===== src/rtl/mult_dot_accum.sv =====
// Dot-product accumulator downstream of the 4x4 multiplier core.
// Sums a group of 8-bit products and presents the sum on a valid/ready output.
module mult_dot_accum #(
  parameter int unsigned ACC_W     = 16,
  parameter int unsigned MAX_TERMS = 16,
  parameter bit          SAT       = 1'b1
) (
  input  logic             clk,
  input  logic             rst_n,
  input  logic [7:0]       prod_in,
  input  logic             in_valid,
  input  logic             in_last,
  output logic             in_ready,
  output logic [ACC_W-1:0] out_data,
  output logic [7:0]       out_count,
  output logic             out_ovf,
  output logic             out_valid,
  input  logic             out_ready
);

  localparam int unsigned CNT_W = 8;

  typedef enum logic [1:0] {
    IDLE  = 2'd0,
    ACCUM = 2'd1,
    HOLD  = 2'd2
  } state_t;

  state_t             r_state;
  state_t             w_state_nxt;
  logic [ACC_W-1:0]   r_acc;
  logic [ACC_W-1:0]   w_acc_nxt;
  logic [CNT_W-1:0]   r_cnt;
  logic [CNT_W-1:0]   w_cnt_nxt;
  logic               r_ovf;
  logic               w_ovf_nxt;
  logic               r_in_ready;
  logic               r_out_valid;
  logic [ACC_W-1:0]   r_out_data;
  logic [CNT_W-1:0]   r_out_count;
  logic               r_out_ovf;

  logic               w_accept;
  logic               w_close;
  logic               w_out_hs;
  logic [ACC_W:0]     w_sum;
  logic [ACC_W-1:0]   w_acc_add;
  logic [CNT_W-1:0]   w_cnt_inc;
  logic               w_ovf_add;

  // Beat datapath: one extra sum bit exposes overflow for the saturate/wrap choice.
  assign w_accept  = in_valid & r_in_ready;
  assign w_out_hs  = r_out_valid & out_ready;
  assign w_sum     = {1'b0, r_acc} + (ACC_W+1)'(prod_in);
  assign w_acc_add = (w_sum[ACC_W] && SAT) ? {ACC_W{1'b1}} : w_sum[ACC_W-1:0];
  assign w_ovf_add = r_ovf | w_sum[ACC_W];
  assign w_cnt_inc = r_cnt + CNT_W'(1);
  assign w_close   = in_last | (w_cnt_inc == CNT_W'(MAX_TERMS));

  always_comb begin
    w_state_nxt = r_state;
    w_acc_nxt   = r_acc;
    w_cnt_nxt   = r_cnt;
    w_ovf_nxt   = r_ovf;
    case (r_state)
      IDLE, ACCUM: begin
        if (w_accept) begin
          w_acc_nxt   = w_acc_add;
          w_cnt_nxt   = w_cnt_inc;
          w_ovf_nxt   = w_ovf_add;
          w_state_nxt = w_close ? HOLD : ACCUM;
        end
      end
      HOLD: begin
        if (w_out_hs) begin
          w_acc_nxt   = '0;
          w_cnt_nxt   = '0;
          w_ovf_nxt   = 1'b0;
          w_state_nxt = IDLE;
        end
      end
      default: begin
        w_acc_nxt   = '0;
        w_cnt_nxt   = '0;
        w_ovf_nxt   = 1'b0;
        w_state_nxt = IDLE;
      end
    endcase
  end

  // Handshake flags follow the next state, so in_ready never sees out_ready combinationally.
  always_ff @(posedge clk) begin
    if (!rst_n) begin
      r_state     <= IDLE;
      r_acc       <= '0;
      r_cnt       <= '0;
      r_ovf       <= 1'b0;
      r_in_ready  <= 1'b0;
      r_out_valid <= 1'b0;
      r_out_data  <= '0;
      r_out_count <= '0;
      r_out_ovf   <= 1'b0;
    end else begin
      r_state     <= w_state_nxt;
      r_acc       <= w_acc_nxt;
      r_cnt       <= w_cnt_nxt;
      r_ovf       <= w_ovf_nxt;
      r_in_ready  <= (w_state_nxt != HOLD);
      r_out_valid <= (w_state_nxt == HOLD);
      if (w_accept && w_close) begin
        r_out_data  <= w_acc_add;
        r_out_count <= w_cnt_inc;
        r_out_ovf   <= w_ovf_add;
      end
    end
  end

  assign in_ready  = r_in_ready;
  assign out_valid = r_out_valid;
  assign out_data  = r_out_data;
  assign out_count = r_out_count;
  assign out_ovf   = r_out_ovf;

endmodule


===== config.mk =====
export PLATFORM = ihp-sg13g2
export DESIGN_NAME = mult_dot_accum
export DESIGN_NICKNAME = d
export VERILOG_FILES = /design/src/rtl/mult_dot_accum.sv
export SDC_FILE = /design/constraint.sdc
export NUM_CORES = 1
export LEC_CHECK = 0
export ABC_AREA = 1
export CAP_MARGIN = 20
export CORE_UTILIZATION = 51
export CTS_BUF_LIST = sg13g2_buf_8
export CTS_CLUSTER_DIAMETER = 150
export CTS_CLUSTER_SIZE = 4
export DETAILED_ROUTE_END_ITERATION = 6
export DONT_BUFFER_PORTS = 1
export PLACE_DENSITY = 0.8
export SKIP_CTS_REPAIR_TIMING = 1
export SYNTH_ARGS = -nofsm -noshare
export SYNTH_HDL_FRONTEND = slang
export SYNTH_SLANG_ARGS = --single-unit
export TNS_END_PERCENT = 100

===== constraint.sdc =====
create_clock -name clk -period 1.5 [get_ports clk]
set_input_delay 0.075 -clock clk [delete_from_list [all_inputs] [get_ports clk]]
set_output_delay 0.075 -clock clk [all_outputs]
set_load 0.01 [all_outputs]

==> summary.txt, run 1 <==
CTS
  – Clock Latency Late Sink: approximately 180 ps
  – Clock slew at reported path FFs: around 30 ps
  – H-tree depth: 3
  – Clk buf depth: 2
  – CTS root buf: buf_8
  – CTS tree: done
  – CTS sink cnt: 53
  – Num CTS Buffers: 9

Route
  – Metal2 Routed Length: between 4000 and 5000 um
  – First-pass DRT Iterations: 4
  – Drt wl/cell: around 20 um
  – WL Metal3: about 3700 um
  – DRC viols: 0
  – DR WL Metal4: approximately 240 um
  – 1st-iter DRT viols: ~90
  – Routed wire length: about 8600 um
  – Average vias per placed instance: roughly 5.3
  – Vias: 2250
  – Final ANT Viol Nets: 0

Final layout
  – Antenna Cells: 0
  – Final #Nets: around 440
  – Final Non-Filler Cells: 427
  – Layout cell share with drive strength beyond 1: 0.183
  – Area growth, synth to finish: 18.2%

Yosys
  – Synth area leader: dfrbpq_1
  – Sequential area share after synthesis: 0.501
  – Post-synthesis cell count: between 300 and 400
  – Library cells used by synthesis: 26
  – Yosys warnings: 1
  – Flops & latches, synth: between 50 and 60
  – Synth area leaders: dfrbpq_1 50%, nand2_1 8.0%, a21oi_1 5.6%
  – Post-Syn Area per Cell: between 15 and 20 um2
  – Top cell type's share of synthesized area: 0.501
  – Mapped cell area: roughly 5200 um2

STA
  – Unrepaired setup endpoints after global routing: true
  – Max Freq: around 0.62 GHz
  – Final setup fails: 34
  – Slew HR: 0.902
  – Setup Skew: 5.10 ps
  – Slew Viols, Final: 0
  – Final WS setup: -114 ps
  – Hold_ws: -3.25 ps
  – Max-fanout violation count: 1
  – Crit path time final: ~1600 ps
  – Final worst path period share: 1.08
  – Final Hold Vio Count: 3
  – Slew at the pin closest to its max-slew limit: approximately 240 ps

Critical path
  – Crit end category: register
  – R2R setup slack: -110 ps
  – Crit Path Class: register to register
  – CP Launch Type: register
  – CP Data Arrival Time: roughly 1700 ps
  – Worst Path Required: ~1600 ps
  – Crit Path Max Fanout: 4

Placed design
  – GPL Wtd Cong: 0.473
  – Placed cells: between 400 and 500
  – Dpl hpwl: 6400 um
  – IO buf count: 0

Floorplanning
  – Io pins: 40
  – Row count: 26
  – Die width: roughly 140 um
  – Full die area: about 18000 um2
  – Core area: about 9900 um2
  – Tapcell Cnt: 0
  – Starting Density: 0.525
  – DIE HEIGHT: 136 um

Flow run
  – Max Cap Viol: 0

Global route
  – Vias in the first global route: between 2000 and 2500
  – Total GRT Usage: 0.0650
  – Largest net degree at the start of global routing: 29
  – Most Crowded Layer GR: Metal2
  – Initial antenna violation count: 0
  – Metal4 usage: 0
  – Global-route wire length before repair: about 14000 um
  – Total grt overflow: 0
  – Metal2 usage: 0.166
  – Metal3 usage: 0.101

Pwr
  – Power Total: around 3100 uW
  – Peak supply drop: about 3800 uV
  – Leak Pwr: about 0.26 uW
  – P per Cell Area: roughly 510 nW/um2

Status
  – Status: finished with violations
  – Failing checks: hold timing, fanout limit, setup timing

Hold path
  – HP Class: input port to register
## registers in the layout, summed over array words and instances (netlist names)
register / flops
out_ovf: 1
in_ready: 1
out_count: 8
r_acc: 16
r_ovf: 1
r_state: 2
out_data: 16
r_cnt: 8
## cell type report
cell class	count	area, um2
fill	531	3740
multi-input combinational	230	2290
timing repair buffer	39	396
clock inverter	7	38.1
sequential	53	2600
clock buffer	9	212
inverter	36	201
tie	53	385
## layout by cell type, fill, tap and decap left out, types with 7 or more instances in the layout
master    count
a21oi_1      29
a21oi_2      23
buf_1        24
buf_2         7
buf_8        13
dfrbpq_1     51
inv_1        40
nand2_1      55
nand2_2      19
nand2b_2      7
nand3_1      14
nor2_1       10
nor2b_1       7
o21ai_1      30
tiehi        53
xnor2_1       9
xor2_1        9
## synthesized netlist by cell type
| master | number |
|---|---|
| nor3_2 | 1 |
| tiehi | 1 |
| buf_1 | 11 |
| and2_1 | 1 |
| a21oi_1 | 32 |
| nor2_1 | 11 |
| nor4_1 | 1 |
| a21o_1 | 2 |
| nor2b_1 | 8 |
| o21ai_1 | 30 |
| a22oi_1 | 2 |
| nand3_1 | 14 |
| nand2_1 | 57 |
| buf_8 | 1 |
| or2_1 | 4 |
| nor3_1 | 4 |
| xnor2_1 | 9 |
| xor2_1 | 9 |
| nand2b_2 | 6 |
| dfrbpq_1 | 53 |
| inv_1 | 36 |
| a21oi_2 | 20 |
| buf_2 | 1 |
| nand2b_1 | 2 |
| buf_4 | 1 |
| nand2_2 | 17 |
## stage by stage
step | setup WS, ps | instance area, um2 | hold WS, ps | TNS (ps) | utilization
global placement | -70.7 | 5730 | 178 | -1110 | 0.581
global route | -292 | 6120 | -1.74 | -8440 | 0.621
finish | -114 | 6120 | -3.25 | -2270 | 0.621
CTS | -164 | 5980 | -12.8 | -3310 | 0.607
floorplan | -111 | 5560 | 249 | -2140 | -
detailed placement | -158 | 5730 | 178 | -3000 | 0.581
## power by group
group / total, uW / internal, uW / switching [uW]
combinational: 269 / 110 / 159
sequential: 2020 / 1990 / 34.5
clock: 808 / 456 / 352
## cells by family (layout without fill, tap and decap cells)
family,count (synthesis),count (layout),share of synthesized area
other,1,53,0.00140
XOR/XNOR,18,18,0.0504
buffers and inverters,50,91,0.0623
flip-flops,53,53,0.501
AO/OA/AOI/OAI,86,86,0.174
AND/OR/NAND/NOR,126,126,0.211
## path summary, 6_finish.rpt
check / start / to / cells past startpoint
setup / recovery: r_acc[0]$_SDFFE_PN0P_ / r_acc[10]$_SDFFE_PN0P_ / 16
hold / removal: rst_n / out_count[2]$_SDFFE_PN0P_ / 2
setup reg to reg: r_acc[0]$_SDFFE_PN0P_ / r_acc[10]$_SDFFE_PN0P_ / 16
hold reg to reg: r_acc[12]$_SDFFE_PN0P_ / r_acc[12]$_SDFFE_PN0P_ / 2
## per-layer routing
metal   share of wire  vias to the layer above
Metal5              0                        -
Metal4          0.028                        0
Metal3           0.43                       42
Metal2           0.55                      955
Metal1              -                     1253
## worst max-delay path: stages (launching register included)
cell      delay [ps]
dfrbpq_2         190
nand2_2           50
o21ai_1          140
nand2_2           70
nand3_1           50
nand3_1          110
nand2_2           60
nand3_1           90
nand2_1           70
nand3_1          110
nor3_2           130
nand2_2          100
buf_8            100
buf_8             70
nand2_2           40
nand2_2           50
a21oi_2           50
Power figures use the tool's default switching activity.
==> run 2: changes to the inputs <==
--- a/config.mk
+++ b/config.mk
@@ -8,5 +8,5 @@
 export ABC_AREA = 1
 export CAP_MARGIN = 20
-export CORE_UTILIZATION = 51
+export CORE_UTILIZATION = 35
 export CTS_BUF_LIST = sg13g2_buf_8
 export CTS_CLUSTER_DIAMETER = 150
@@ -14,5 +14,5 @@
 export DETAILED_ROUTE_END_ITERATION = 6
 export DONT_BUFFER_PORTS = 1
-export PLACE_DENSITY = 0.8
+export PLACE_DENSITY = 0.61
 export SKIP_CTS_REPAIR_TIMING = 1
 export SYNTH_ARGS = -nofsm -noshare
==> constraint.sdc (replaced) <==
create_clock -name clk -period 1.5 [get_ports clk]
set_input_delay 0 -clock clk [delete_from_list [all_inputs] [get_ports clk]]
set_output_delay 0 -clock clk [all_outputs]
set_load 0.01 [all_outputs]
==> run 2 against run 1 <==
Net effect:
- the flow finishes with violations (fanout limit, setup timing)
- via count down 1.3%
- utilization down 19 points
- largest power group unchanged
- fmax down 2.3%
==> summary.txt, run 2 (same netlist as run 1, synthesis figures left out) <==
Route
  – Routed wire length: 8810 um (+2.7%)
  – First-pass DRT Iterations: 4 (unchanged)
  – Average vias per placed instance: 5.17 (-1.8%)
  – DRC viols: 0 (unchanged)
  – Vias: 2220 (-1.3%)
  – Drt wl/cell: 20.5 um (+2.2%)
  – Final ANT Viol Nets: 0 (unchanged)
  – 1st-iter DRT viols: 132 (+50%)

Placed design
  – GPL Wtd Cong: 0.476 (+0.68%)
  – Placed cells: 405 (unchanged)
  – IO buf count: 0 (unchanged)
  – Dpl hpwl: 6640 um (+3.7%)

Global route
  – Total grt overflow: 0 (unchanged)
  – Metal3 usage: 0.0839 (-0.0175)
  – Most Crowded Layer GR: Metal2
  – Initial antenna violation count: 0 (unchanged)
  – Largest net degree at the start of global routing: 29 (unchanged)
  – Metal2 usage: 0.126 (-0.0400)
  – Total GRT Usage: 0.0513 (-0.0136)
  – Vias in the first global route: 2268 (+0.13%)
  – Global-route wire length before repair: 13900 um (+3.0%)
  – Metal4 usage: 0 (unchanged)

STA
  – Final WS setup: -151 ps (-37.4 ps)
  – Unrepaired setup endpoints after global routing: true
  – Setup TNS: -3740 ps (-1470 ps)
  – Max-fanout violation count: 1 (unchanged)
  – Crit path time final: 1650 ps (+37.4 ps)
  – Final worst path period share: 1.10 (+0.0249)
  – Hold_ws: 44.2 ps (+47.4 ps)
  – Final setup fails: 34 (unchanged)
  – Max Freq: 0.606 GHz (-2.3%)
  – Final Hold Vio Count: 0 (-3)
  – Slew Viols, Final: 0 (unchanged)
  – Setup Skew: 3.70 ps (-1.40 ps)
  – Slew HR: 0.759 (-0.143)
  – Slew at the pin closest to its max-slew limit: 604 ps (+359 ps)

Final layout
  – Filler Cells Inserted: 878 (+65%)
  – Area growth, synth to finish: 18.3%
  – Layout cell share with drive strength beyond 1: 0.198 (+0.0155)
  – Final #Nets: 437 (+0.46%)
  – Antenna Cells: 0 (unchanged)
  – Final Non-Filler Cells: 429 (+0.47%)
  – Commonest non-fill, non-tap cells in the layout: 54 x nand2_1, 53 x tiehi, 51 x dfrbpq_1, 34 x inv_1, 30 x o21ai_1
  – Most common cell after layout, fill and taps aside: nand2_1

Pwr
  – Peak supply drop: 7270 uV (+92%)
  – Leak Pwr: 0.528 uW (+100%)
  – P per Cell Area: 508 nW/um2 (+0.23%)
  – Power Total: 3110 uW (+0.35%)

Critical path
  – Critical Path End: r_acc[1]$_SDFFE_PN0P_
  – Crit Path Class: register to register
  – Critical Path Source: r_acc[0]$_SDFFE_PN0P_
  – Reg-to-reg critical path startpoint: r_acc[0]$_SDFFE_PN0P_
  – Worst Path Required: 1550 ps (about the same)
  – Worst R2R Path Depth: 15 (-1)
  – CP Launch Type: register
  – R2R setup slack: -150 ps (-40 ps)
  – Crit end category: register
  – CP Data Arrival Time: 1700 ps (+40 ps)
  – Crit Path Max Fanout: 4 (unchanged)
  – R2R Path End: r_acc[1]$_SDFFE_PN0P_

CTS
  – CTS root buf: buf_8
  – CTS tree: done
  – Num CTS Buffers: 9 (unchanged)
  – Clk buf depth: 2 (unchanged)
  – H-tree depth: 3 (unchanged)
  – Clock Latency Late Sink: 180 ps (about the same)
  – CTS sink cnt: 53 (unchanged)
  – Clock slew at reported path FFs: 30 ps (about the same)

Floorplanning
  – DIE HEIGHT: 157 um (+15%)
  – Io pins: 40 (unchanged)
  – Tapcell Cnt: 0 (unchanged)
  – Full die area: 24500 um2 (+33%)
  – Row count: 31 (+19%)
  – Core area: 14200 um2 (+44%)
  – Starting Density: 0.365 (-0.160)
  – Die width: 157 um (+15%)

Status
  – Status: finished with violations
  – Failing checks: fanout limit, setup timing

Flow run
  – Max Cap Viol: 0 (unchanged)

Hold path
  – HP Class: input port to register
-- run 2: changes by cell type in the layout (fill, tap and decap cells not counted), sizes merged --
cell         before  now
buf              45   49
dlygate4sd3       3    1
-- run 2: metrics by stage --
stage,utilization,worst slack [ps],cell area (um2)
2_1_floorplan,-,-111,5560
3_3_place_gp,0.405,-97.3,5740
3_5_place_dp,0.405,-155,5740
4_1_cts,0.422,-172,5990
5_1_grt,0.432,-303,6130
6_report,0.432,-151,6130
-- run 2: worst min path at each step --
stage,start,endpoint,slack (ps),cells after the start
floorplan,out_count[1]$_SDFFE_PN0P_,out_count[1],170,0
global placement,rst_n,out_data[5]$_SDFFE_PN0P_,110,2
detailed placement,rst_n,out_data[5]$_SDFFE_PN0P_,110,2
CTS,rst_n,out_data[5]$_SDFFE_PN0P_,-90,2
global route,out_ready,r_state[1]$_SDFF_PN0_,30,3
finish,out_ready,r_state[1]$_SDFF_PN0_,40,3
-- run 2: critical path: stages (launching register included) --
cell	delay (ps)
dfrbpq_2	190
nand2_2	50
o21ai_1	150
nand2_2	70
nand3_1	50
nand3_1	100
nand2_2	50
nand3_1	90
nand2_1	70
nand3_1	110
nor3_2	130
nand2_2	140
buf_8	110
nand2b_1	60
nand2_2	50
a21oi_2	60
-- run 2: cell type report --
cell class | instances | area [um2] | area share
inverters | 36 | 212 | 0.0346
clock buffers | 9 | 212 | 0.0346
multi-input cells | 230 | 2290 | 0.373
repair buffers | 41 | 394 | 0.0642
tie cells | 53 | 385 | 0.0628
clock inverters | 7 | 38.1 | 0.00622
flip-flops and latches | 53 | 2600 | 0.424
-- run 2: power by group --
group / switching (uW) / internal (uW)
Clock: 358 / 456
Sequential: 32.1 / 1990
Combinational: 167 / 109
Total: 557 / 2550
-- run 2: layer usage --
layer,wire length [um],share of wire
Metal5,0,0
Metal4,106,0.012
Metal2,4860,0.55
Metal3,3840,0.44
==> run 3: changes to the inputs <==
- ABC_AREA: 1 -> not set
==> run 3 against run 2 <==
Net effect:
- the flow finishes with violations (hold timing)
- worst setup slack better by 220 ps
- design area increased by 4.3%
- sequential cell count stayed put
==> summary.txt, run 3 <==
Status
  – Status: finished with violations
  – Failing checks: hold timing

Critical path
  – WP buf/inv: 1 (unchanged)
  – CP Launch Type: register
  – Crit Path Class: register to register
  – CP Data Arrival Time: 1490 ps (-210 ps)
  – R2R Path End: out_data[11]$_SDFFE_PN0P_
  – Cells along the critical path: nor2_1 > a21o_1 > a221oi_1 > nor3_2 > buf_2 > nor4_2 > xnor2_1 > a21oi_1
  – CP max stage cell: nor4_2
  – R2R setup slack: 60 ps (+220 ps)
  – Worst Path Required: 1550 ps (about the same)
  – Crit Path Max Fanout: 5 (+1)
  – Crit end category: register
  – Worst R2R Path Depth: 8 (-7)
  – Largest stage delay, worst path: 240 ps (+50 ps)
  – Reg-to-reg critical path startpoint: r_acc[2]$_SDFFE_PN0P_
  – Crit-path leading delay family: simple AND/OR/NAND/NOR gates

Yosys
  – Commonest cells in the netlist: 53 x dfrbpq_1, 46 x nor2_1, 42 x o21ai_1
  – Most used DFF post-synth: dfrbpq_1
  – Synth area leader: dfrbpq_1
  – Yosys warnings: 1 (unchanged)
  – Post-synthesis cell count: 359 (+7.5%)
  – Flops & latches, synth: 53 (unchanged)
  – Sequential area share after synthesis: 0.469 (-0.0320)
  – Library cells used by synthesis: 32 (+23%)
  – Mapped cell area: 5530 um2 (+6.8%)
  – Post-Syn Area per Cell: 15.4 um2 (-0.61%)
  – Top cell type's share of synthesized area: 0.469 (-0.0320)
  – Count leader, synth: dfrbpq_1
  – Synth area leaders: dfrbpq_1 47%, o21ai_1 6.9%, nor2_1 6.0%

Final layout
  – Final Non-Filler Cells: 451 (+5.1%)
  – Fin area: 6390 um2 (+4.3%)
  – Final core utilization: 0.422 (-0.0106)
  – Layout cell share with drive strength beyond 1: 0.0843 (-0.114)
  – Most common cell after layout, fill and taps aside: tiehi
  – Final #Nets: 463 (+5.9%)
  – Commonest non-fill, non-tap cells in the layout: 53 x tiehi, 50 x dfrbpq_1, 45 x nor2_1, 42 x o21ai_1, 39 x buf_1
  – Area growth, synth to finish: 15.5%
  – Antenna Cells: 0 (unchanged)

Floorplanning
  – Starting Density: 0.365 (about the same)
  – Core area: 15200 um2 (+6.9%)
  – Full die area: 25800 um2 (+5.3%)
  – DIE HEIGHT: 161 um (+2.6%)
  – Die width: 161 um (+2.6%)
  – Row count: 32 (+3.2%)
  – Tapcell Cnt: 0 (unchanged)
  – Io pins: 40 (unchanged)

Hold path
  – Min-Delay Startpoint: rst_n
  – HP Class: input port to register
  – Worst hold endpoint: out_data[15]$_SDFFE_PN0P_
  – Hold Path Stages: 2 (-1)

STA
  – Slew at the pin closest to its max-slew limit: 368 ps (-236 ps)
  – Hold_ws: -81.4 ps (-126 ps)
  – Final setup fails: 0 (-100%)
  – Unrepaired setup endpoints after global routing: true
  – Max-fanout violation count: 0 (-1)
  – Max Freq: 0.697 GHz (+15%)
  – Slew Viols, Final: 0 (unchanged)
  – Final worst path period share: 0.957 (-0.144)
  – Slew HR: 0.853 (+0.0942)
  – Crit path time final: 1440 ps (-216 ps)
  – Final Hold Vio Count: 26 (+26)
  – Setup Skew: 4.87 ps (+1.17 ps)

Pwr
  – Flop pwr share: 0.655 (+0.006)
  – Sw Ratio: 0.178 (-0.00114)
  – Internal power: 2520 uW (-1.4%)
  – P per Cell Area: 479 nW/um2 (-5.6%)
  – Psw: 544 uW (-2.2%)
  – Peak supply drop: 4950 uV (-32%)
  – Power Total: 3060 uW (-1.6%)
  – Leak Pwr: 0.566 uW (+7.2%)
  – Clock Power Share: 0.262 (about the same)
  – Comb power frac: 0.083 (-0.006)

Route
  – Vias: 2720 (+23%)
  – Average vias per placed instance: 6.03 (+17%)
  – Final ANT Viol Nets: 0 (unchanged)
  – DRC viols: 0 (unchanged)
  – 1st-iter DRT viols: 130 (-1.5%)
  – Drt wl/cell: 23.4 um (+14%)
  – First-pass DRT Iterations: 4 (unchanged)
  – Routed wire length: 10600 um (+20%)

Global route
  – Largest net degree at the start of global routing: 32 (+10%)
  – Total GRT Usage: 0.0575 (+0.00612)
  – Global-route wire length before repair: 17000 um (+22%)
  – Vias in the first global route: 2715 (+20%)
  – Initial antenna violation count: 0 (unchanged)
  – Total grt overflow: 0 (unchanged)

Placed design
  – IO buf count: 0 (unchanged)
  – Post-placement cell area: 6020 um2 (+5.0%)
  – Placed cells: 427 (+5.4%)
  – GPL Wtd Cong: 0.478 (+0.50%)
  – Dpl hpwl: 8130 um (+23%)

CTS
  – Clock Latency Late Sink: 180 ps (about the same)
  – Clk buf depth: 2 (unchanged)
  – CTS root buf: buf_8
  – H-tree depth: 3 (unchanged)
  – Num CTS Buffers: 9 (unchanged)
  – CTS sink cnt: 53 (unchanged)
  – CTS tree: done
  – Clock slew at reported path FFs: 30 ps (about the same)

Flow run
  – Max Cap Viol: 0 (unchanged)
[run 3: cell types whose count changed after synthesis, moves of 8 or more]
cell     before  now
nor2_1       11   46
nand2_1      57   26
inv_1        36    8
a21oi_2      20    1
and2_1        1   19
nand2_2      17    2
nor3_1        4   17
o21ai_1      30   42
a21o_1        2   10
[run 3: power by group through the flow]
stage / Sequential, uW / Clock (uW) / Combinational (uW)
after floorplan: 2010 / 0 / 187
after global placement: 2020 / 0 / 234
after detailed placement: 2020 / 0 / 235
after CTS: 2000 / 838 / 237
after global routing: 2010 / 887 / 292
final: 2000 / 803 / 254
[run 3: per-stage QoR]
stage	setup WS, ps	setup TNS (ps)	hold WS, ps
6_report	64.8	0	-81.4
5_1_grt	-26.1	-41.2	-68.5
4_1_cts	8.60	0	-67.4
3_5_place_dp	25.8	0	125
3_3_place_gp	78.9	0	122
2_1_floorplan	158	0	122
[run 3: worst max-delay path by stage]
| stage | from | endpoint | cells past startpoint |
|---|---|---|---|
| floorplan | r_acc[1]$_SDFFE_PN0P_ | r_acc[10]$_SDFFE_PN0P_ | 8 |
| global placement | r_acc[10]$_SDFFE_PN0P_ | r_acc[1]$_SDFFE_PN0P_ | 7 |
| detailed placement | r_acc[2]$_SDFFE_PN0P_ | r_acc[9]$_SDFFE_PN0P_ | 9 |
| CTS | r_acc[0]$_SDFFE_PN0P_ | r_acc[9]$_SDFFE_PN0P_ | 9 |
| global route | r_acc[1]$_SDFFE_PN0P_ | out_data[11]$_SDFFE_PN0P_ | 8 |
| finish | r_acc[2]$_SDFFE_PN0P_ | out_data[11]$_SDFFE_PN0P_ | 8 |
[run 3: cell type report]
class,instances,area (um2)
fill,964,8760
clock inverter,3,16.3
multi-input combinational,278,2750
tie,53,385
inverter,8,43.5
timing repair buffer,47,388
clock buffer,9,212
sequential,53,2600
[run 3: routing by layer]
| layer | vias to the layer above | GRT usage | wire length [um] |
|---|---|---|---|
| Metal1 | 1432 | - | - |
| Metal2 | 1231 | 0.141 | 5570 |
| Metal3 | 57 | 0.0938 | 4720 |
| Metal4 | 0 | 0.000876 | 286 |
| Metal5 | - | 0 | 0 |
[run 3: worst reg2reg max path, stage delays in order (launching register included)]
cell,delay (ps)
dfrbpq_1,230
nor2_1,80
a21o_1,130
a221oi_1,190
nor3_2,100
buf_2,110
nor4_2,240
xnor2_1,150
a21oi_1,80
[run 3: cells by family after synthesis]
kind of cell              synth area share
and+or+nand+nor                      0.267
xor gates and xnor gates            0.0498
other                              0.00131
AOI/OAI and AO/OA                    0.174
DFF                                  0.469
buffers and inverters               0.0380
